$ cat config.mk
export PLATFORM = asap7
export DESIGN_NAME = shift_arbiter_flat
export DESIGN_NICKNAME = d
export VERILOG_FILES = /design/src/rtl/shift_arb_pkg.sv /design/src/rtl/shift_arbiter_if.sv /design/src/rtl/shift_arbiter_rr_arb2.sv /design/src/rtl/shift_arbiter.sv /design/src/flat_wrapper.sv
export SDC_FILE = /design/constraint.sdc
export NUM_CORES = 1
export LEC_CHECK = 0
export BUFFER_PORTS_ARGS = -buffer_cell BUFx2_ASAP7_75t_R
export CAP_MARGIN = 5
export CORE_MARGIN = 0.5
export CORE_UTILIZATION = 37
export CORNER = WC
export CTS_CLUSTER_DIAMETER = 25
export CTS_CLUSTER_SIZE = 10
export DETAILED_ROUTE_END_ITERATION = 12
export SETUP_SLACK_MARGIN = 5.0
export SLEW_MARGIN = 10
export SYNTH_ARGS = -nofsm -noshare
export SYNTH_HDL_FRONTEND = slang
export SYNTH_SLANG_ARGS = --single-unit
$ cat constraint.sdc
# times in ps, capacitances in fF
create_clock -name clk -period 520 [get_ports clk]
set_clock_uncertainty 5 [all_clocks]
set_input_delay 26 -clock clk [delete_from_list [all_inputs] [get_ports clk]]
set_output_delay 26 -clock clk [all_outputs]
set_load 1 [all_outputs]
$ cat src/rtl/shift_arb_pkg.sv
`default_nettype none
// ============================================================================
//  Module      : shift_arb_pkg
//  Description : Shared widths, defaults and FSM state type for shift_arbiter.
//  Revision    : 1.0 - initial release
// ============================================================================
package shift_arb_pkg;

    localparam int DATA_W          = 32;
    localparam int SHAMT_W         = 5;
    localparam int CTRL_W          = 5;
    localparam int CNT_W           = 8;
    localparam int TIMEOUT_DEFAULT = 40;

    typedef enum logic [1:0] {
        IDLE  = 2'd0,
        ISSUE = 2'd1,
        WAIT  = 2'd2,
        RESP  = 2'd3
    } state_t;

endpackage
`default_nettype wire

$ cat src/rtl/shift_arbiter_if.sv
`default_nettype none
// ============================================================================
//  Module      : shift_arbiter_if
//  Description : Requester, shifter and response signals of shift_arbiter.
//  Revision    : 1.0 - initial release
// ============================================================================
interface shift_arbiter_if;
    import shift_arb_pkg::*;

    logic               req0_valid;
    logic               req0_ready;
    logic [DATA_W-1:0]  req0_a;
    logic [SHAMT_W-1:0] req0_b;
    logic [CTRL_W-1:0]  req0_ctrl;

    logic               req1_valid;
    logic               req1_ready;
    logic [DATA_W-1:0]  req1_a;
    logic [SHAMT_W-1:0] req1_b;
    logic [CTRL_W-1:0]  req1_ctrl;

    logic               sh_start;
    logic [DATA_W-1:0]  sh_a;
    logic [SHAMT_W-1:0] sh_b;
    logic [CTRL_W-1:0]  sh_ctrl;
    logic               sh_done;
    logic [DATA_W-1:0]  sh_result;

    logic               resp_valid;
    logic               resp_ready;
    logic               resp_id;
    logic [DATA_W-1:0]  resp_data;
    logic               resp_err;

    // The arbiter itself
    modport slave (
        input  req0_valid, req0_a, req0_b, req0_ctrl,
        input  req1_valid, req1_a, req1_b, req1_ctrl,
        input  sh_done, sh_result, resp_ready,
        output req0_ready, req1_ready,
        output sh_start, sh_a, sh_b, sh_ctrl,
        output resp_valid, resp_id, resp_data, resp_err
    );

    // Requesters, shifter and response consumer seen together
    modport master (
        output req0_valid, req0_a, req0_b, req0_ctrl,
        output req1_valid, req1_a, req1_b, req1_ctrl,
        output sh_done, sh_result, resp_ready,
        input  req0_ready, req1_ready,
        input  sh_start, sh_a, sh_b, sh_ctrl,
        input  resp_valid, resp_id, resp_data, resp_err
    );

endinterface
`default_nettype wire

$ cat src/rtl/shift_arbiter_rr_arb2.sv
`default_nettype none
// ============================================================================
//  Module      : rr_arb2
//  Description : Two-input round-robin grant; pointer moves on accept only.
//  Revision    : 1.0 - initial release
// ============================================================================
module rr_arb2 (
    input  logic       clk,
    input  logic       rst_n,
    input  logic [1:0] i_req,
    input  logic       i_accept,
    output logic [1:0] o_grant
);

    // 0 favours requester 0, 1 favours requester 1
    logic r_ptr;

    always_comb begin
        o_grant = 2'b00;
        if (r_ptr == 1'b0) begin
            if (i_req[0])      o_grant = 2'b01;
            else if (i_req[1]) o_grant = 2'b10;
        end else begin
            if (i_req[1])      o_grant = 2'b10;
            else if (i_req[0]) o_grant = 2'b01;
        end
    end

    always_ff @(posedge clk or negedge rst_n) begin
        if (!rst_n) begin
            r_ptr <= 1'b0;
        end else if (i_accept) begin
            r_ptr <= ~o_grant[1];
        end
    end

endmodule
`default_nettype wire

$ cat src/rtl/shift_arbiter.sv
`default_nettype none
// ============================================================================
//  Module      : shift_arbiter
//  Description : Shares one iterative shifter between two requesters with
//                round-robin grant, bypass for zero shifts and a watchdog.
//  Revision    : 1.0 - initial release
// ============================================================================
module shift_arbiter
    import shift_arb_pkg::*;
#(
    parameter int TIMEOUT = TIMEOUT_DEFAULT
) (
    input  logic           clk,
    input  logic           rst_n,
    shift_arbiter_if.slave bus
);

    localparam logic [CNT_W-1:0] c_CNT_LAST = CNT_W'(TIMEOUT - 1);

    state_t             r_state;
    state_t             w_state_nxt;
    logic [CNT_W-1:0]   r_cnt;
    logic [DATA_W-1:0]  r_a;
    logic [SHAMT_W-1:0] r_b;
    logic [CTRL_W-1:0]  r_ctrl;
    logic               r_id;
    logic [DATA_W-1:0]  r_resp_data;
    logic               r_resp_err;

    logic               w_idle;
    logic [1:0]         w_req;
    logic [1:0]         w_grant;
    logic               w_accept;
    logic               w_gid;
    logic [DATA_W-1:0]  w_a;
    logic [SHAMT_W-1:0] w_b;
    logic [CTRL_W-1:0]  w_ctrl;
    logic               w_timeout;
    logic               w_sh_start;
    logic               w_resp_valid;

    // Ready must read 0 while reset is held even though the state is IDLE
    assign w_idle = (r_state == IDLE) && rst_n;
    assign w_req  = {bus.req1_valid, bus.req0_valid} & {2{w_idle}};

    rr_arb2 u_rr_arb2 (
        .clk      (clk),
        .rst_n    (rst_n),
        .i_req    (w_req),
        .i_accept (w_accept),
        .o_grant  (w_grant)
    );

    assign w_accept  = |w_grant;
    assign w_gid     = w_grant[1];
    assign w_a       = w_gid ? bus.req1_a    : bus.req0_a;
    assign w_b       = w_gid ? bus.req1_b    : bus.req0_b;
    assign w_ctrl    = w_gid ? bus.req1_ctrl : bus.req0_ctrl;
    assign w_timeout = (r_cnt == c_CNT_LAST);

    always_ff @(posedge clk or negedge rst_n) begin
        if (!rst_n) begin
            r_state <= IDLE;
        end else begin
            r_state <= w_state_nxt;
        end
    end

    always_comb begin
        w_state_nxt  = r_state;
        w_sh_start   = 1'b0;
        w_resp_valid = 1'b0;
        case (r_state)
            IDLE: begin
                if (w_accept) begin
                    w_state_nxt = (w_b == '0) ? RESP : ISSUE;
                end
            end
            ISSUE: begin
                w_sh_start  = 1'b1;
                w_state_nxt = WAIT;
            end
            WAIT: begin
                if (bus.sh_done || w_timeout) begin
                    w_state_nxt = RESP;
                end
            end
            RESP: begin
                w_resp_valid = 1'b1;
                if (bus.resp_ready) begin
                    w_state_nxt = IDLE;
                end
            end
            default: w_state_nxt = IDLE;
        endcase
    end

    always_ff @(posedge clk or negedge rst_n) begin
        if (!rst_n) begin
            r_cnt       <= '0;
            r_a         <= '0;
            r_b         <= '0;
            r_ctrl      <= '0;
            r_id        <= 1'b0;
            r_resp_data <= '0;
            r_resp_err  <= 1'b0;
        end else begin
            case (r_state)
                IDLE: begin
                    if (w_accept) begin
                        r_a    <= w_a;
                        r_b    <= w_b;
                        r_ctrl <= w_ctrl;
                        r_id   <= w_gid;
                        if (w_b == '0) begin
                            r_resp_data <= w_a;
                            r_resp_err  <= 1'b0;
                        end
                    end
                end
                ISSUE: begin
                    r_cnt <= '0;
                end
                WAIT: begin
                    r_cnt <= r_cnt + CNT_W'(1);
                    // A done on the last watchdog cycle still delivers data
                    if (bus.sh_done) begin
                        r_resp_data <= bus.sh_result;
                        r_resp_err  <= 1'b0;
                    end else if (w_timeout) begin
                        r_resp_data <= '0;
                        r_resp_err  <= 1'b1;
                    end
                end
                default: ;
            endcase
        end
    end

    assign bus.req0_ready = w_grant[0];
    assign bus.req1_ready = w_grant[1];
    assign bus.sh_start   = w_sh_start;
    assign bus.sh_a       = r_a;
    assign bus.sh_b       = r_b;
    assign bus.sh_ctrl    = r_ctrl;
    assign bus.resp_valid = w_resp_valid;
    assign bus.resp_id    = r_id;
    assign bus.resp_data  = r_resp_data;
    assign bus.resp_err   = r_resp_err;

endmodule
`default_nettype wire

$ cat src/flat_wrapper.sv
// flat-port wrapper written by rule: the top's interface ports become plain ports
module shift_arbiter_flat import shift_arb_pkg::*;
#(
    parameter int TIMEOUT = TIMEOUT_DEFAULT
)
  (clk, rst_n, bus_req0_valid, bus_req0_a, bus_req0_b, bus_req0_ctrl, bus_req1_valid, bus_req1_a, bus_req1_b, bus_req1_ctrl, bus_sh_done, bus_sh_result, bus_resp_ready, bus_req0_ready, bus_req1_ready, bus_sh_start, bus_sh_a, bus_sh_b, bus_sh_ctrl, bus_resp_valid, bus_resp_id, bus_resp_data, bus_resp_err);
  shift_arbiter_if bus_i ();
  input  logic clk;
  input  logic rst_n;
  input wire logic [$bits(bus_i.req0_valid)-1:0] bus_req0_valid;
  input wire logic [$bits(bus_i.req0_a)-1:0] bus_req0_a;
  input wire logic [$bits(bus_i.req0_b)-1:0] bus_req0_b;
  input wire logic [$bits(bus_i.req0_ctrl)-1:0] bus_req0_ctrl;
  input wire logic [$bits(bus_i.req1_valid)-1:0] bus_req1_valid;
  input wire logic [$bits(bus_i.req1_a)-1:0] bus_req1_a;
  input wire logic [$bits(bus_i.req1_b)-1:0] bus_req1_b;
  input wire logic [$bits(bus_i.req1_ctrl)-1:0] bus_req1_ctrl;
  input wire logic [$bits(bus_i.sh_done)-1:0] bus_sh_done;
  input wire logic [$bits(bus_i.sh_result)-1:0] bus_sh_result;
  input wire logic [$bits(bus_i.resp_ready)-1:0] bus_resp_ready;
  output wire logic [$bits(bus_i.req0_ready)-1:0] bus_req0_ready;
  output wire logic [$bits(bus_i.req1_ready)-1:0] bus_req1_ready;
  output wire logic [$bits(bus_i.sh_start)-1:0] bus_sh_start;
  output wire logic [$bits(bus_i.sh_a)-1:0] bus_sh_a;
  output wire logic [$bits(bus_i.sh_b)-1:0] bus_sh_b;
  output wire logic [$bits(bus_i.sh_ctrl)-1:0] bus_sh_ctrl;
  output wire logic [$bits(bus_i.resp_valid)-1:0] bus_resp_valid;
  output wire logic [$bits(bus_i.resp_id)-1:0] bus_resp_id;
  output wire logic [$bits(bus_i.resp_data)-1:0] bus_resp_data;
  output wire logic [$bits(bus_i.resp_err)-1:0] bus_resp_err;
  assign bus_i.req0_valid = bus_req0_valid;
  assign bus_i.req0_a = bus_req0_a;
  assign bus_i.req0_b = bus_req0_b;
  assign bus_i.req0_ctrl = bus_req0_ctrl;
  assign bus_i.req1_valid = bus_req1_valid;
  assign bus_i.req1_a = bus_req1_a;
  assign bus_i.req1_b = bus_req1_b;
  assign bus_i.req1_ctrl = bus_req1_ctrl;
  assign bus_i.sh_done = bus_sh_done;
  assign bus_i.sh_result = bus_sh_result;
  assign bus_i.resp_ready = bus_resp_ready;
  assign bus_req0_ready = bus_i.req0_ready;
  assign bus_req1_ready = bus_i.req1_ready;
  assign bus_sh_start = bus_i.sh_start;
  assign bus_sh_a = bus_i.sh_a;
  assign bus_sh_b = bus_i.sh_b;
  assign bus_sh_ctrl = bus_i.sh_ctrl;
  assign bus_resp_valid = bus_i.resp_valid;
  assign bus_resp_id = bus_i.resp_id;
  assign bus_resp_data = bus_i.resp_data;
  assign bus_resp_err = bus_i.resp_err;
  shift_arbiter #(.TIMEOUT(TIMEOUT)) u_core (.clk(clk), .rst_n(rst_n), .bus(bus_i));
endmodule
# After elaboration in Yosys (flattened, before gate mapping)

Cells that the tools add are included.

Add/sub/neg operators: 1
Equality and inequality tests: 9
Multiplexer cells: 26
Bitwise operators: 2
Reduce and logical (&&, ||, !) cells: 10

Operator list:

| operator                                                                 | number |
|---|---|
| 32-bit two-way mux                                                       | 5 |
| 32-bit one-hot mux with 2 select lines                                   | 1 |
| 2-bit two-way mux                                                        | 8 |
| 8-bit one-hot mux with 2 select lines                                    | 1 |
| 5-bit two-way mux                                                        | 2 |
| 8-bit by 1-bit adder with 8-bit output (second input constant)           | 1 |
| 8-bit by 6-bit == test with 1-bit output (second input constant)         | 1 |
| 2-bit one-hot mux with 4 select lines                                    | 1 |
| 1-bit two-way mux                                                        | 7 |
| 2-bit inequality test (second input constant)                            | 3 |
| 5-bit zero test                                                          | 1 |
| 2-bit == test (second input constant)                                    | 2 |
| 4-bit AND reduction                                                      | 1 |
| 2-bit nonzero test                                                       | 2 |
| 3-bit by 2-bit inequality test with 1-bit output (second input constant) | 1 |
| 3-bit AND reduction                                                      | 1 |
| 2-bit bitwise AND                                                        | 1 |
| 2-bit by 1-bit == test with 1-bit output (second input constant)         | 1 |
| 2-bit zero test                                                          | 1 |
| 2-bit by 1-bit inequality test with 1-bit output (second input constant) | 1 |
| 1-bit one-hot mux with 2 select lines                                    | 1 |
| 2-bit AND reduction                                                      | 1 |
| 2-bit OR reduction                                                       | 1 |
| 1-bit logical AND                                                        | 1 |
| 2 further kinds                                                          | 2 |

Bits in registers: 87
Input bits: 122
Output and inout bits: 80
Word-level logic and storage cells: 57

# Longest topological paths before layout

Gate-level depths: netlist of the first run.

Depth in word-level cells: 11
Depth in mapped cells: 8
Gate-level depth less buffers: 6

# Hierarchy

Synthesis of the first run repeated with hierarchy kept, for this count alone.

Cells, all modules: 590
Area total of the unflattened synthesis: 74.883 um2

Modules (own cells, without submodules):

| module        | times used | cells an instance | area an instance (um2) | seq. area each (um2) |
|---|---|---|---|---|
| shift_arbiter | 1          | 581               | 73.862                 | 32.601 |
| rr_arb2       | 1          | 9                 | 1.021                  | 0.379 |

# Worst setup path before layout of the first run

Ideal clock, no wire load.

Kind: register to register
Start: register u_core.r_state[0]
End: register u_core.r_a[25], in the netlist u_core.bus.sh_a[25]
Setup time: 34.0 ps
Data arrival time: 421.9 ps
Required time: 481.0 ps
Slack: 59.1 ps
Cell stages (with the launch flop): 8
Buffers on the path: 3
Clock period less this slack: 460.9 ps
Cell sequence: DFFASRHQNx1 AND3x1 OA211x2 BUFx2 OR2x2 BUFx2 BUFx3 OA21x2

Word-level cells in the longest chain between the ends: 8
Elaborated cells between the ends (all ways): 11

Ends and longest elaborated chain:

| element                         | RTL line                    | RTL |
|---|---|---|
| start: declaration              | shift_arbiter.sv:20         | `state_t r_state;` |
| start signal: assignment        | shift_arbiter.sv:65         | `r_state <= w_state_nxt;` |
| 2-bit zero test *               | shift_arbiter.sv:43         | `assign w_idle = (r_state == IDLE) && rst_n;` |
| 1-bit logical AND *             | shift_arbiter.sv:43         |  |
| 2-bit bitwise AND *             | shift_arbiter.sv:44         | `assign w_req = {bus.req1_valid, bus.req0_valid} & {2{w_idle}};` |
| 1-bit two-way mux               | shift_arbiter_rr_arb2.sv:25 | `else if (i_req[0]) o_grant = 2'b01;` |
| 2-bit two-way mux               | shift_arbiter_rr_arb2.sv:24 | `if (i_req[1]) o_grant = 2'b10;` |
| 2-bit two-way mux *             | shift_arbiter_rr_arb2.sv:20 | `if (r_ptr == 1'b0) begin` |
| named net bus_req0_ready        | flat_wrapper.sv:21          | `output wire logic [$bits(bus_i.req0_ready)-1:0] bus_req0_ready;` |
| 2-bit OR reduction *            | shift_arbiter.sv:54         | `assign w_accept = \|w_grant;` |
| 2-bit AND reduction (no line) * | --                          |  |
| end signal: assignment          | shift_arbiter.sv:111        | `r_a <= w_a;` |
| end: declaration                | shift_arbiter.sv:23         | `logic [DATA_W-1:0] r_a;` |

The timed path passes the listed nets; every way through them passes the cells marked *.
A chain may end at the register's enable or synchronous reset.

# Worst setup path in the final report of the first run

Start: register u_core.r_state[1]
End: register u_core.r_resp_data[4], in the netlist u_core.bus.resp_data[4]

Word-level cells in the longest chain between the ends: 10
Elaborated cells between the ends (all ways): 21

Ends and longest elaborated chain:

| element                                                                                        | RTL line                                  | RTL |
|---|---|---|
| 2-bit zero test                                                                                | shift_arbiter.sv:43, shift_arbiter.sv:108 |  |
| 1-bit logical AND                                                                              | shift_arbiter.sv:43                       |  |
| 2-bit bitwise AND                                                                              | shift_arbiter.sv:44                       |  |
| 2-bit two-way mux                                                                              | shift_arbiter_rr_arb2.sv:22               | `else if (i_req[1]) o_grant = 2'b10;` |
| 2-bit two-way mux                                                                              | shift_arbiter_rr_arb2.sv:21               | `if (i_req[0]) o_grant = 2'b01;` |
| 2-bit two-way mux                                                                              | shift_arbiter_rr_arb2.sv:20               |  |
| 5-bit two-way mux / 32-bit two-way mux (equally long branches)                                 | shift_arbiter.sv:57, shift_arbiter.sv:56  |  |
| 5-bit zero test / 32-bit two-way mux (equally long branches)                                   | shift_arbiter.sv:115                      | `if (w_b == '0) begin` |
| 2-bit inequality test (no line) / 32-bit two-way mux (equally long branches)                   | --                                        |  |
| 4-bit AND reduction (no line) / 32-bit one-hot mux with 2 select lines (equally long branches) | --                                        |  |
| end signal: assignment                                                                         | shift_arbiter.sv:116                      | `r_resp_data <= w_a;` |
| end signal: assignment                                                                         | shift_arbiter.sv:128                      | `r_resp_data <= bus.sh_result;` |
| end: declaration                                                                               | shift_arbiter.sv:27                       | `logic [DATA_W-1:0] r_resp_data;` |

Parallel ways exist; a longest one is shown, timed or not. The select of a mux whose other input is x is not followed.

==> impl_results.md, run 1 <==
* Status: complete, no violations
* N_diodes at 0
* Async S/R FF share, synth at 100%
* F_max at 1.99 GHz
* Clock Power Share at 9.4%
* Core area at 215 um2
* Setup TNS at 0 ps
* Largest net degree at the start of global routing at 74
* Clock transition at path regs at 38 ps
* Gate count of the mapped netlist at 588
* M4 wire len at 199 um
* Post-DP HPWL at 1650 um
* Cell Rows at 54
* Hold path endpoint: u_core.bus.resp_data[31]
* Port Buffers at 201
* CP cell instances: AND3x1 -> BUFx3 -> AO31x2 -> NAND3x2 -> NAND3x2 -> BUFx3 -> AOI22x1 -> BUFx2
* Area grow syn2layout at 33.0%
* Top cell type's share of synthesized area at 40.7%
* Io pins at 202
* Top layer in use: M5
* Max Cap Violations at 0
* Mapped Area at 81.0 um2
* First-pass GRT wire length at 3440 um
* Final core utilization at 50.1%
* Via Count at 7139
* Worst r2r path cells at 8
* Combinational power share at 56.6%
* Arr. time, crit path at 589 ps
* Source of the critical timing path: u_core.r_state[1]
* Pwr Total at 0.000921 W
* Power Density at 8540 nW/um2
* Hold Crit Start: bus_req0_a[31]
* Clk buf depth at 2
* # DRC at 0
* Clk sinks at 87
* Dominant synthesized flop cell: DFFASRHQNx1
* Nets at 1051
* Average wire per standard cell at 2.15 um
* R2R setup slack at 17 ps
* Ys Warns at 1
* CTS buffer count at 9
* Sequential fraction of the synthesis area at 40.7%
* Maximum VDD drop at 0.00238 V
* Crit Path Max Fanout at 22
* Sw frac at 38.9%
* Starting DRT DRC Count at 180
* Cell taking the most area after synthesis: DFFASRHQNx1
* Sequential fraction of design power at 34.0%
* Worst Tran Pin Value at 211 ps
* Rel. slew slack at 33.9%
* Root Buffer: BUFx4
* Die area at 250 um2
* Post-DRT Antenna Nets at 0
* RD Place Congestion at 0.562
* Crit end category: flip-flop
* Synth cell types at 29
* Grt total ovfl at 0
* First drt pass iteration count at 4
* Req. time, crit path at 606 ps
* FF-to-FF End: u_core.bus.resp_data[4]
* Initial Util at 37.7%
* TritonCTS clock tree: built
* H-tree levels at 3
* Placed Area at 101 um2
* Reg2reg start: u_core.r_state[1]
* Die Span X at 15.8 um
* Crit Path Class: reg -> reg
* Skew-Pair Late Insertion Delay at 95 ps
* Seq cells post-synth at 87
* Overall routed net length at 2240 um
* Max incr delay on CP at 122 ps
* Mean Syn Cell Area at 0.138 um2
* Worst Hold Class: in -> reg
* Min-Delay Path Depth at 4
* Leakage at 1060 nW
* Vias in the first global route at 6921
* Slew Limit Fails at 0
* M2 wire length at 817 um
* Hold Vio Cnt, Final at 0
* Share of post-route cells with drive strength above 1 at 48.2%
* Switch Pwr at 0.000358 W
* Final Critical Period at 503 ps
* Die H at 15.8 um
* Startpoint Class: flip-flop
* RSZ-0062 raised after global routing: no
* Fin crit share at 96.7%
* Finish-stage setup viols at 0
* Critical Path Slowest Stage Cell: DFFASRHQNx1
* GRT Total Usage at 10.9%
* Vias per cell at 6.86
* Synth top area cells: DFFASRHQNx1 (41%), AOI211x1 (6.9%), AOI22x1 (5.9%)
* Int Pwr at 0.000561 W
* M3 WL at 1110 um
* Cell area after layout at 108 um2
[power groups by stage]
stage	combinational [W]	sequential, W	clock, W
after global routing	0.000548	0.000317	0.0000928
after floorplan	0.000363	0.000309	0
after global placement	0.000493	0.000316	0
final	0.000521	0.000313	0.0000868
after detailed placement	0.000499	0.000317	0
after CTS	0.000520	0.000313	0.0000881
[layout make-up]
cell class | count | area [um2]
tie | 87 | 3.81
clock inverter | 3 | 0.233
tap | 108 | 3.15
timing repair buffer | 300 | 22.5
clock buffer | 12 | 1.24
inverter | 93 | 4.07
sequential | 87 | 33.0
fill | 1218 | 107
multi-input combinational | 351 | 39.8
[synthesized netlist by cell type (5+ instances only)]
| cell type | instances |
|---|---|
| NAND2x1 | 7 |
| OA211x2 | 35 |
| AND4x1 | 33 |
| OR2x2 | 36 |
| INVx1 | 93 |
| AND3x1 | 5 |
| BUFx2 | 51 |
| AOI21x1 | 32 |
| AND2x2 | 18 |
| AOI211x1 | 32 |
| AOI22x1 | 33 |
| OR3x1 | 8 |
| AO21x1 | 42 |
| OA21x2 | 42 |
| DFFASRHQNx1 | 87 |
| BUFx3 | 5 |
[state kept, by name, indices dropped and copies added, names as in the netlist]
signal,cells
u_core.u_rr_arb2.r_ptr,1
u_core.bus.sh_a,32
u_core.r_cnt,8
u_core.bus.sh_b,5
u_core.bus.resp_data,32
u_core.r_state,2
u_core.bus.sh_ctrl,5
u_core.bus.resp_err,1
u_core.bus.resp_id,1
[worst max path at each step]
stage	endpoint	slack [ps]	cells after the start
6_report	u_core.bus.resp_data[4]	17	8
5_1_grt	u_core.bus.resp_data[4]	7	8
4_1_cts	u_core.bus.resp_data[4]	8	7
3_5_place_dp	u_core.bus.resp_data[18]	36	6
3_3_place_gp	u_core.bus.resp_data[12]	50	6
2_1_floorplan	u_core.bus.sh_a[25]	59	7
[through the flow]
stage	setup WS (ps)	hold slack, ps	instances
2_1_floorplan	59.1	-7.25	674
3_3_place_gp	49.6	41.0	955
3_5_place_dp	36.0	42.0	955
4_1_cts	8.09	0.0146	1035
5_1_grt	6.75	0.301	1041
6_report	17.4	3.49	1041
[cell families (layout without fill, tap and decap cells)]
group | count (synthesis) | count (layout) | synth area share (%)
AOI/OAI and AO/OA | 227 | 227 | 34.1
buffers and inverters | 149 | 408 | 10.1
and+or+nand+nor | 123 | 123 | 14.8
DFF | 87 | 87 | 40.7
other | 1 | 87 | 0.0540
xor gates and xnor gates | 1 | 1 | 0.198
[per-layer routing]
| layer | global-route usage, % | up-vias |
|---|---|---|
| M7 | 0 | - |
| M6 | 0 | 0 |
| M5 | 3.70 | 0 |
| M4 | 2.64 | 142 |
| M3 | 22.4 | 481 |
| M2 | 24.7 | 3865 |
| M1 | - | 2651 |
[critical path, delay by kind of cell (launching register included)]
kind                   cells  cell delay (ps)
DFF                        1              122
AOI/OAI and AO/OA          2               82
and+or+nand+nor            3              122
buffers and inverters      3              165
[placed cells by master, fill, tap and decap left out, types with 2 or more instances in the layout]
cell	synthesis	final
AND2x2	18	18
AND3x1	5	5
AND4x1	33	33
AO21x1	42	42
AO22x1	4	4
AO32x1	3	3
AOI211x1	32	32
AOI21x1	32	32
AOI22x1	33	33
BUFx2	51	283
BUFx3	5	10
BUFx4	0	10
BUFx5	0	3
BUFx6f	0	4
DFFASRHQNx1	87	87
INVx1	93	93
INVx3	0	2
NAND2x1	7	7
NAND3x2	2	2
NOR2x1	4	4
OA211x2	35	35
OA21x2	42	42
OAI21x1	3	3
OR2x2	36	36
OR3x1	8	8
OR4x1	4	4
OR5x1	3	3
TIEHIx1	1	87
[repair_timing]
item / CTS / global route
endpoints found under the hold margin: 52 / 5
setup endpoints to repair: 0 / 10
resized for setup: 0 / 5
setup buffers: 0 / 1
hold buffers: 65 / 5
No activity file was read; power rests on OpenSTA's default activity.
==> run 2: changes to the inputs <==
Settings changed: ABC_AREA set to 1.
==> run 2 against run 1 <==
Compared with the run above:
- non-clock buffer count is 10 higher
- combinational power grew 18%
- via count shrank 2.2%
- die area increased by 4.8%
- clock power grew 10%
- sequential power decreased by 14%
- routed wire length shrank 8.8%
- first-iteration DRC count shrank 27%
- cell area increased by 5.2%
- register-to-register slack gained 3 ps
- total power increased by 6.7%
- area after synthesis up 5.1%
- largest power group unchanged
==> impl_results.md, run 2 <==
* Status: complete, no violations (unchanged)
* First-pass GRT wire length at 3330 um (was 3440 um)
* Grt total ovfl at 0 (unchanged)
* Switch Pwr at 0.000440 W (was 0.000358 W)
* Initial Util at 37.3% (was 37.7%)
* Placed Area at 105 um2 (was 101 um2)
* Hold Vio Cnt, Final at 0 (unchanged)
* Core area at 229 um2 (was 215 um2)
* TritonCTS clock tree: built (unchanged)
* Cell Rows at 56 (was 54)
* Int Pwr at 0.000541 W (was 0.000561 W)
* RSZ-0062 raised after global routing: no (unchanged)
* Final worst slack at 20.5 ps (was 17.4 ps)
* Worst Tran Pin Value at 237 ps (was 211 ps)
* Nets at 1134 (was 1051)
* Arr. time, crit path at 562 ps (was 589 ps)
* # DRC at 0 (unchanged)
* Cell area after layout at 113 um2 (was 108 um2)
* Largest net degree at the start of global routing at 82 (was 74)
* Fin crit share at 96.1% (was 96.7%)
* Count leader, synth: INVx1 (unchanged)
* Power Density at 8660 nW/um2 (was 8540 nW/um2)
* Max Cap Violations at 0 (unchanged)
* Final Critical Period at 500 ps (was 503 ps)
* Worst Hold Class: in -> reg (unchanged)
* Gate count of the mapped netlist at 652 (was 588)
* H-tree levels at 3 (unchanged)
* Mean Syn Cell Area at 0.131 um2 (was 0.138 um2)
* Filler cells at 1291 (was 1218)
* Most common cell after layout, fill and taps aside: BUFx2 (unchanged)
* Die H at 16.2 um (was 15.8 um)
* # placed instances at 1029 (was 955)
* M4 wire len at 164 um (was 199 um)
* Post-DP HPWL at 1500 um (was 1650 um)
* Startpoint Class: flip-flop (unchanged)
* Register area at 33.0 um2 (unchanged)
* Sequential fraction of the synthesis area at 38.7% (was 40.7%)
* Clock transition at path regs at 41 ps (was 38 ps)
* Maximum VDD drop at 0.00279 V (was 0.00238 V)
* Skew-Pair Late Insertion Delay at 96 ps (was 95 ps)
* Post-DRT Antenna Nets at 0 (unchanged)
* Clk buf depth at 2 (unchanged)
* Cell taking the most area after synthesis: DFFASRHQNx1 (unchanged)
* Multi-input gate area at 42.2 um2 (was 39.8 um2)
* Top cell type's share of synthesized area at 38.7% (was 40.7%)
* Synth top area cells: DFFASRHQNx1 (39%), OAI21x1 (15%), AO21x1 (8.6%) (was DFFASRHQNx1 (41%), AOI211x1 (6.9%), AOI22x1 (5.9%))
* Crit Path Class: reg -> reg (unchanged)
* Port Buffers at 201 (unchanged)
* Req. time, crit path at 582 ps (was 606 ps)
* Clock Power Share at 9.7% (was 9.4%)
* Rel. slew slack at 26.0% (was 33.9%)
* Leakage at 1060 nW (about the same)
* Synth cell types at 25 (was 29)
* Mapped Area at 85.2 um2 (was 81.0 um2)
* GRT Total Usage at 9.83% (was 10.9%)
* Area grow syn2layout at 33.2% (was 33.0%)
* CTS buffer count at 9 (unchanged)
* Post-Layout Cell Count at 1129 (was 1041)
* Die Span X at 16.2 um (was 15.8 um)
* Most frequent cells in the layout: BUFx2 (295), INVx1 (128), OAI21x1 (107) (was BUFx2 (283), INVx1 (93), DFFASRHQNx1 (87), TIEHIx1 (87))
* Seq cells post-synth at 87 (unchanged)
* Vias in the first global route at 6792 (was 6921)
* First drt pass iteration count at 4 (unchanged)
* Sw frac at 44.8% (was 38.9%)
* Crit Path Max Fanout at 14 (was 22)
* M2 wire length at 815 um (was 817 um)
* Most instantiated cells after synthesis: INVx1 (130), OAI21x1 (107), DFFASRHQNx1 (87) (was INVx1 (93), DFFASRHQNx1 (87), BUFx2 (51))
* Async S/R FF share, synth at 100% (unchanged)
* F_max at 2.00 GHz (was 1.99 GHz)
* Share of post-route cells with drive strength above 1 at 37.0% (was 48.2%)
* Overall routed net length at 2040 um (was 2240 um)
* Via Count at 6985 (was 7139)
* Vias per cell at 6.19 (was 6.86)
* Sequential fraction of design power at 27.5% (was 34.0%)
* Post-placement setup slack at 5.93 ps (was 36.0 ps)
* Clk sinks at 87 (unchanged)
* Dominant synthesized flop cell: DFFASRHQNx1 (unchanged)
* Ys Warns at 1 (unchanged)
* M3 WL at 978 um (was 1110 um)
* Io pins at 202 (unchanged)
* Slew Limit Fails at 0 (unchanged)
* Crit end category: flip-flop (unchanged)
* RD Place Congestion at 0.559 (was 0.562)
* Die area at 262 um2 (was 250 um2)
* Average wire per standard cell at 1.81 um (was 2.15 um)
* Root Buffer: BUFx4 (unchanged)
* Combinational power share at 62.8% (was 56.6%)
* Hold Slack at 3.47 ps (was 3.49 ps)
* Finish-stage setup viols at 0 (unchanged)
* N_diodes at 0 (unchanged)
* Starting DRT DRC Count at 132 (was 180)
-- run 2: cell types whose count changed in the layout (fill, tap and decap cells not counted), sizes merged, moves of 33 or more --
cell | previous run | this run
OAI21 | 3 | 107
NOR2 | 4 | 51
NAND2 | 7 | 50
AO21 | 42 | 84
INV | 96 | 136
OA21 | 42 | 3
OR2 | 36 | 0
OA211 | 35 | 0
AOI22 | 33 | 0
-- run 2: per-layer routing --
metal  global-route usage, %  vias up  part of all wire [%]
M1                         -     2709                     -
M3                      19.6      391                    48
M5                      2.80        0                   4.1
M7                         0        -                     0
M4                      2.65      138                   8.0
M2                      23.2     3747                    40
M6                         0        0                     0
-- run 2: final timing paths --
kind                                         startpoint                  endpoint  slack, ps  cells after the start
worst max-delay path             u_core.u_rr_arb2.r_ptr  u_core.bus.resp_data[16]         20                     11
worst min-delay path                     bus_req0_a[23]       u_core.bus.sh_a[23]          3                      5
worst max register to register   u_core.u_rr_arb2.r_ptr  u_core.bus.resp_data[16]         20                     11
worst min register to register  u_core.bus.resp_data[0]   u_core.bus.resp_data[0]         91                      3
max in group asynchronous                         rst_n  u_core.bus.resp_data[21]        273                      4
min in group asynchronous                         rst_n     u_core.bus.sh_ctrl[3]         19                      3
-- run 2: critical path, cell delays in order, from the launching register on --
cell         delay (ps)
DFFASRHQNx1         106
INVx1                35
OAI21x1              38
BUFx3                39
OAI21x1              20
OAI21x1              34
NAND2x1              30
NOR2x1               20
AOI21x1              27
BUFx5                55
OAI21x1              29
NAND2x2              21
-- run 2: repair_timing --
action,CTS,global route
hold endpoints to repair,82,3
setup endpoints to repair,20,35
resized for setup,0,8
gates cloned,0,0
hold buffers,79,3
pin swaps,1,1
setup buffers,2,0
-- run 2: metrics by stage --
stage	power [W]	TNS, ps	util, %
floorplan	0.000749	-39.8	-
global placement	0.000869	0	46.0
detailed placement	0.000873	0	46.0
CTS	0.000982	0	49.4
global route	0.00103	0	49.6
finish	0.000982	0	49.6
-- run 2: logic make-up after synthesis --
family	Yosys count	synth area share, %
compound gates	205	25.2
simple gates	180	24.3
buf+inv	179	11.7
flops	87	38.7
other cells	1	0.0514
-- run 2: layout make-up --
cell class | count | area share, %
tie cells | 87 | 3.36
repair buffers | 310 | 20.8
multi-input cells | 385 | 37.2
well taps | 112 | 2.88
inverters | 132 | 5.18
clock buffers | 12 | 1.21
flip-flops and latches | 87 | 29.1
clock inverters | 4 | 0.296
-- run 2: power by group through the flow --
stage	clock, W	sequential, W	combinational [W]
after floorplan	0	0.000273	0.000476
after global placement	0	0.000274	0.000595
after detailed placement	0	0.000275	0.000598
after CTS	0.0000978	0.000270	0.000613
after global routing	0.000102	0.000273	0.000653
final	0.0000957	0.000270	0.000616
==> run 3: changes to the inputs <==
Settings changed: REMOVE_ABC_BUFFERS set to 1.
==> run 3 against run 2 <==
Compared with the run above:
- sequential cell count stayed put
- combinational power increased by 2%
- core utilization rose by 0.42 points
- global-route usage is essentially flat
- total power rose by 0.74%
- fmax increased by 0.47%
- sequential power about the same
- worst setup slack better by 2.3 ps
- non-clock buffer count rose by 14
- routed wire length grew 3.8%
- clock power shrank 8.3%
- critical endpoint is now u_core.bus.resp_data[24]
- largest cell class unchanged
- largest power group unchanged
==> impl_results.md, run 3 (same netlist as run 2, synthesis figures left out) <==
* Status: complete, no violations (unchanged)
* Die area at 262 um2 (unchanged)
* Core area at 229 um2 (unchanged)
* H-tree levels at 3 (unchanged)
* Worst Tran Pin Value at 241 ps (was 237 ps)
* Slew Limit Fails at 0 (unchanged)
* Crit Path Class: reg -> reg (unchanged)
* Io pins at 202 (unchanged)
* Die H at 16.2 um (unchanged)
* R2R setup slack at 23 ps (was 20 ps)
* Clock transition at path regs at 43 ps (was 41 ps)
* Reg2reg start: u_core.u_rr_arb2.r_ptr (unchanged)
* Maximum VDD drop at 0.00301 V (was 0.00279 V)
* Die Span X at 16.2 um (unchanged)
* Arr. time, crit path at 559 ps (was 562 ps)
* F_max at 2.01 GHz (was 2.00 GHz)
* M4 wire len at 220 um (was 164 um)
* Clk sinks at 87 (unchanged)
* Clk buf depth at 2 (unchanged)
* Skew-Pair Late Insertion Delay at 96 ps (about the same)
* Vias in the first global route at 6598 (was 6792)
* Starting DRT DRC Count at 159 (was 132)
* Area grow syn2layout at 34.3% (was 33.2%)
* Initial Util at 37.3% (unchanged)
* Most common cell after layout, fill and taps aside: BUFx2 (unchanged)
* M3 WL at 977 um (was 978 um)
* Nets at 1148 (was 1134)
* Vias per cell at 6.18 (was 6.19)
* Hold Slack at 3.76 ps (was 3.47 ps)
* CP Buf/Inv Count at 4 (was 3)
* Register area at 33.0 um2 (unchanged)
* Max incr delay on CP at 111 ps (was 106 ps)
* Crit end category: flip-flop (unchanged)
* Average wire per standard cell at 1.86 um (was 1.81 um)
* Grt total ovfl at 0 (unchanged)
* Via Count at 7060 (was 6985)
* Worst Hold Class: in -> reg (unchanged)
* Filler cells at 1289 (was 1291)
* First-pass GRT wire length at 3270 um (was 3330 um)
* RD Place Congestion at 0.549 (was 0.559)
* First drt pass iteration count at 4 (unchanged)
* Post-DRT Antenna Nets at 0 (unchanged)
* GRT Total Usage at 9.80% (was 9.83%)
* Crit Path Max Fanout at 9 (was 14)
* Final Critical Period at 497 ps (was 500 ps)
* Startpoint Class: flip-flop (unchanged)
* Hold Vio Cnt, Final at 0 (unchanged)
* Root Buffer: BUFx4 (unchanged)
* Worst r2r path cells at 12 (was 11)
* Req. time, crit path at 582 ps (about the same)
* Cell Rows at 56 (unchanged)
* Min-Delay Path Depth at 6 (was 5)
* Top cell family by delay on the critical path: compound AO/OA/AOI/OAI gates (unchanged)
* Rel. slew slack at 24.6% (was 26.0%)
* Largest net degree at the start of global routing at 82 (unchanged)
* Power Density at 8650 nW/um2 (was 8660 nW/um2)
* TritonCTS clock tree: built (unchanged)
* Port Buffers at 201 (unchanged)
* Leakage at 1080 nW (was 1060 nW)
* Multi-input gate area at 42.2 um2 (unchanged)
* Critical Path Slowest Stage Cell: DFFASRHQNx1 (unchanged)
* RSZ-0062 raised after global routing: no (unchanged)
* WP depth at 12 (was 11)
* Overall routed net length at 2120 um (was 2040 um)
* CTS buffer count at 9 (unchanged)
* Setup TNS at 0 ps (unchanged)
* Most frequent cells in the layout: BUFx2 (305), INVx1 (127), OAI21x1 (107) (was BUFx2 (295), INVx1 (128), OAI21x1 (107))
* Max Cap Violations at 0 (unchanged)
* M2 wire length at 859 um (was 815 um)
* CP cell instances: INVx2 -> OAI21x1 -> BUFx3 -> OAI21x1 -> OAI21x1 -> NAND2x1 -> NOR2x1 -> AOI21x1 -> BUFx6f -> BUFx6f -> OAI21x1 -> NAND2x2 (was INVx1 -> OAI21x1 -> BUFx3 -> OAI21x1 -> OAI21x1 -> NAND2x1 -> NOR2x1 -> AOI21x1 -> BUFx5 -> OAI21x1 -> NAND2x2)
* Hold path endpoint: u_core.bus.resp_data[30] (was u_core.bus.sh_a[23])
* Finish-stage setup viols at 0 (unchanged)
* # DRC at 0 (unchanged)
* N_diodes at 0 (unchanged)
* Share of post-route cells with drive strength above 1 at 37.9% (was 37.0%)
* FF-to-FF End: u_core.bus.resp_data[24] (was u_core.bus.resp_data[16])
* Crit path top cell by count: OAI21x1 (unchanged)
* Fin crit share at 95.6% (was 96.1%)
* Hold Crit Start: bus_sh_result[30] (was bus_req0_a[23])
* Post-DP HPWL at 1480 um (was 1500 um)
run 3: report_power, final:
group | switching (W) | leakage, nW | internal, W
clock | 0.0000533 | 23.6 | 0.0000344
combinational | 0.000367 | 863 | 0.000263
sequential | 0.0000231 | 194 | 0.000247
total | 0.000444 | 1080 | 0.000545
run 3: area by class of cell:
class                      count  share of cell area [%]
sequential                    87                    28.8
clock buffer                  12                    1.08
tie                           87                    3.33
clock inverter                 3                   0.204
multi-input combinational    385                    36.9
inverter                     132                    5.15
timing repair buffer         324                    21.6
tap                          112                    2.86
run 3: timing repair:
| item | in CTS | in global routing |
|---|---|---|
| gates resized for setup | 0 | 13 |
| setup buffers | 0 | 7 |
| hold endpoints to repair | 126 | 8 |
| endpoints found under the setup margin | 0 | 57 |
| hold buffers | 79 | 8 |
run 3: worst max path at each step:
stage	startpoint	slack, ps	end
2_1_floorplan	u_core.r_state[0]	-620	u_core.bus.resp_data[10]
3_3_place_gp	u_core.u_rr_arb2.r_ptr	18	u_core.bus.resp_data[28]
4_1_cts	u_core.u_rr_arb2.r_ptr	6	u_core.bus.resp_data[28]
6_report	u_core.u_rr_arb2.r_ptr	23	u_core.bus.resp_data[24]
5_1_grt	u_core.u_rr_arb2.r_ptr	3	u_core.bus.resp_data[24]
3_5_place_dp	u_core.r_state[0]	15	u_core.bus.resp_data[28]
run 3: metal layers:
metal	track usage [%]	up-vias	share of wire, %
M3	18.7	395	46
M6	0	0	0
M7	0	-	0
M5	2.18	0	2.9
M2	23.7	3827	41
M4	3.67	102	10
M1	-	2736	-
run 3: worst register-to-register path, delay by kind of cell (launching register included):
kind,cells,stage delay (ps)
compound gates,5,143
buf+inv,4,139
flops,1,111
simple gates,3,69
run 3: through the flow:
step / setup WS [ps] / instances / power (W) / util, % / instance area (um2)
detailed placement: 15.0 / 1031 / 0.000878 / 46.1 / 105
global placement: 18.2 / 1031 / 0.000876 / 46.1 / 105
floorplan: -620 / 691 / 0.000717 / - / 84.8
global route: 2.78 / 1142 / 0.00103 / 50.0 / 114
finish: 22.8 / 1142 / 0.000990 / 50.0 / 114
CTS: 5.79 / 1125 / 0.000977 / 49.3 / 113
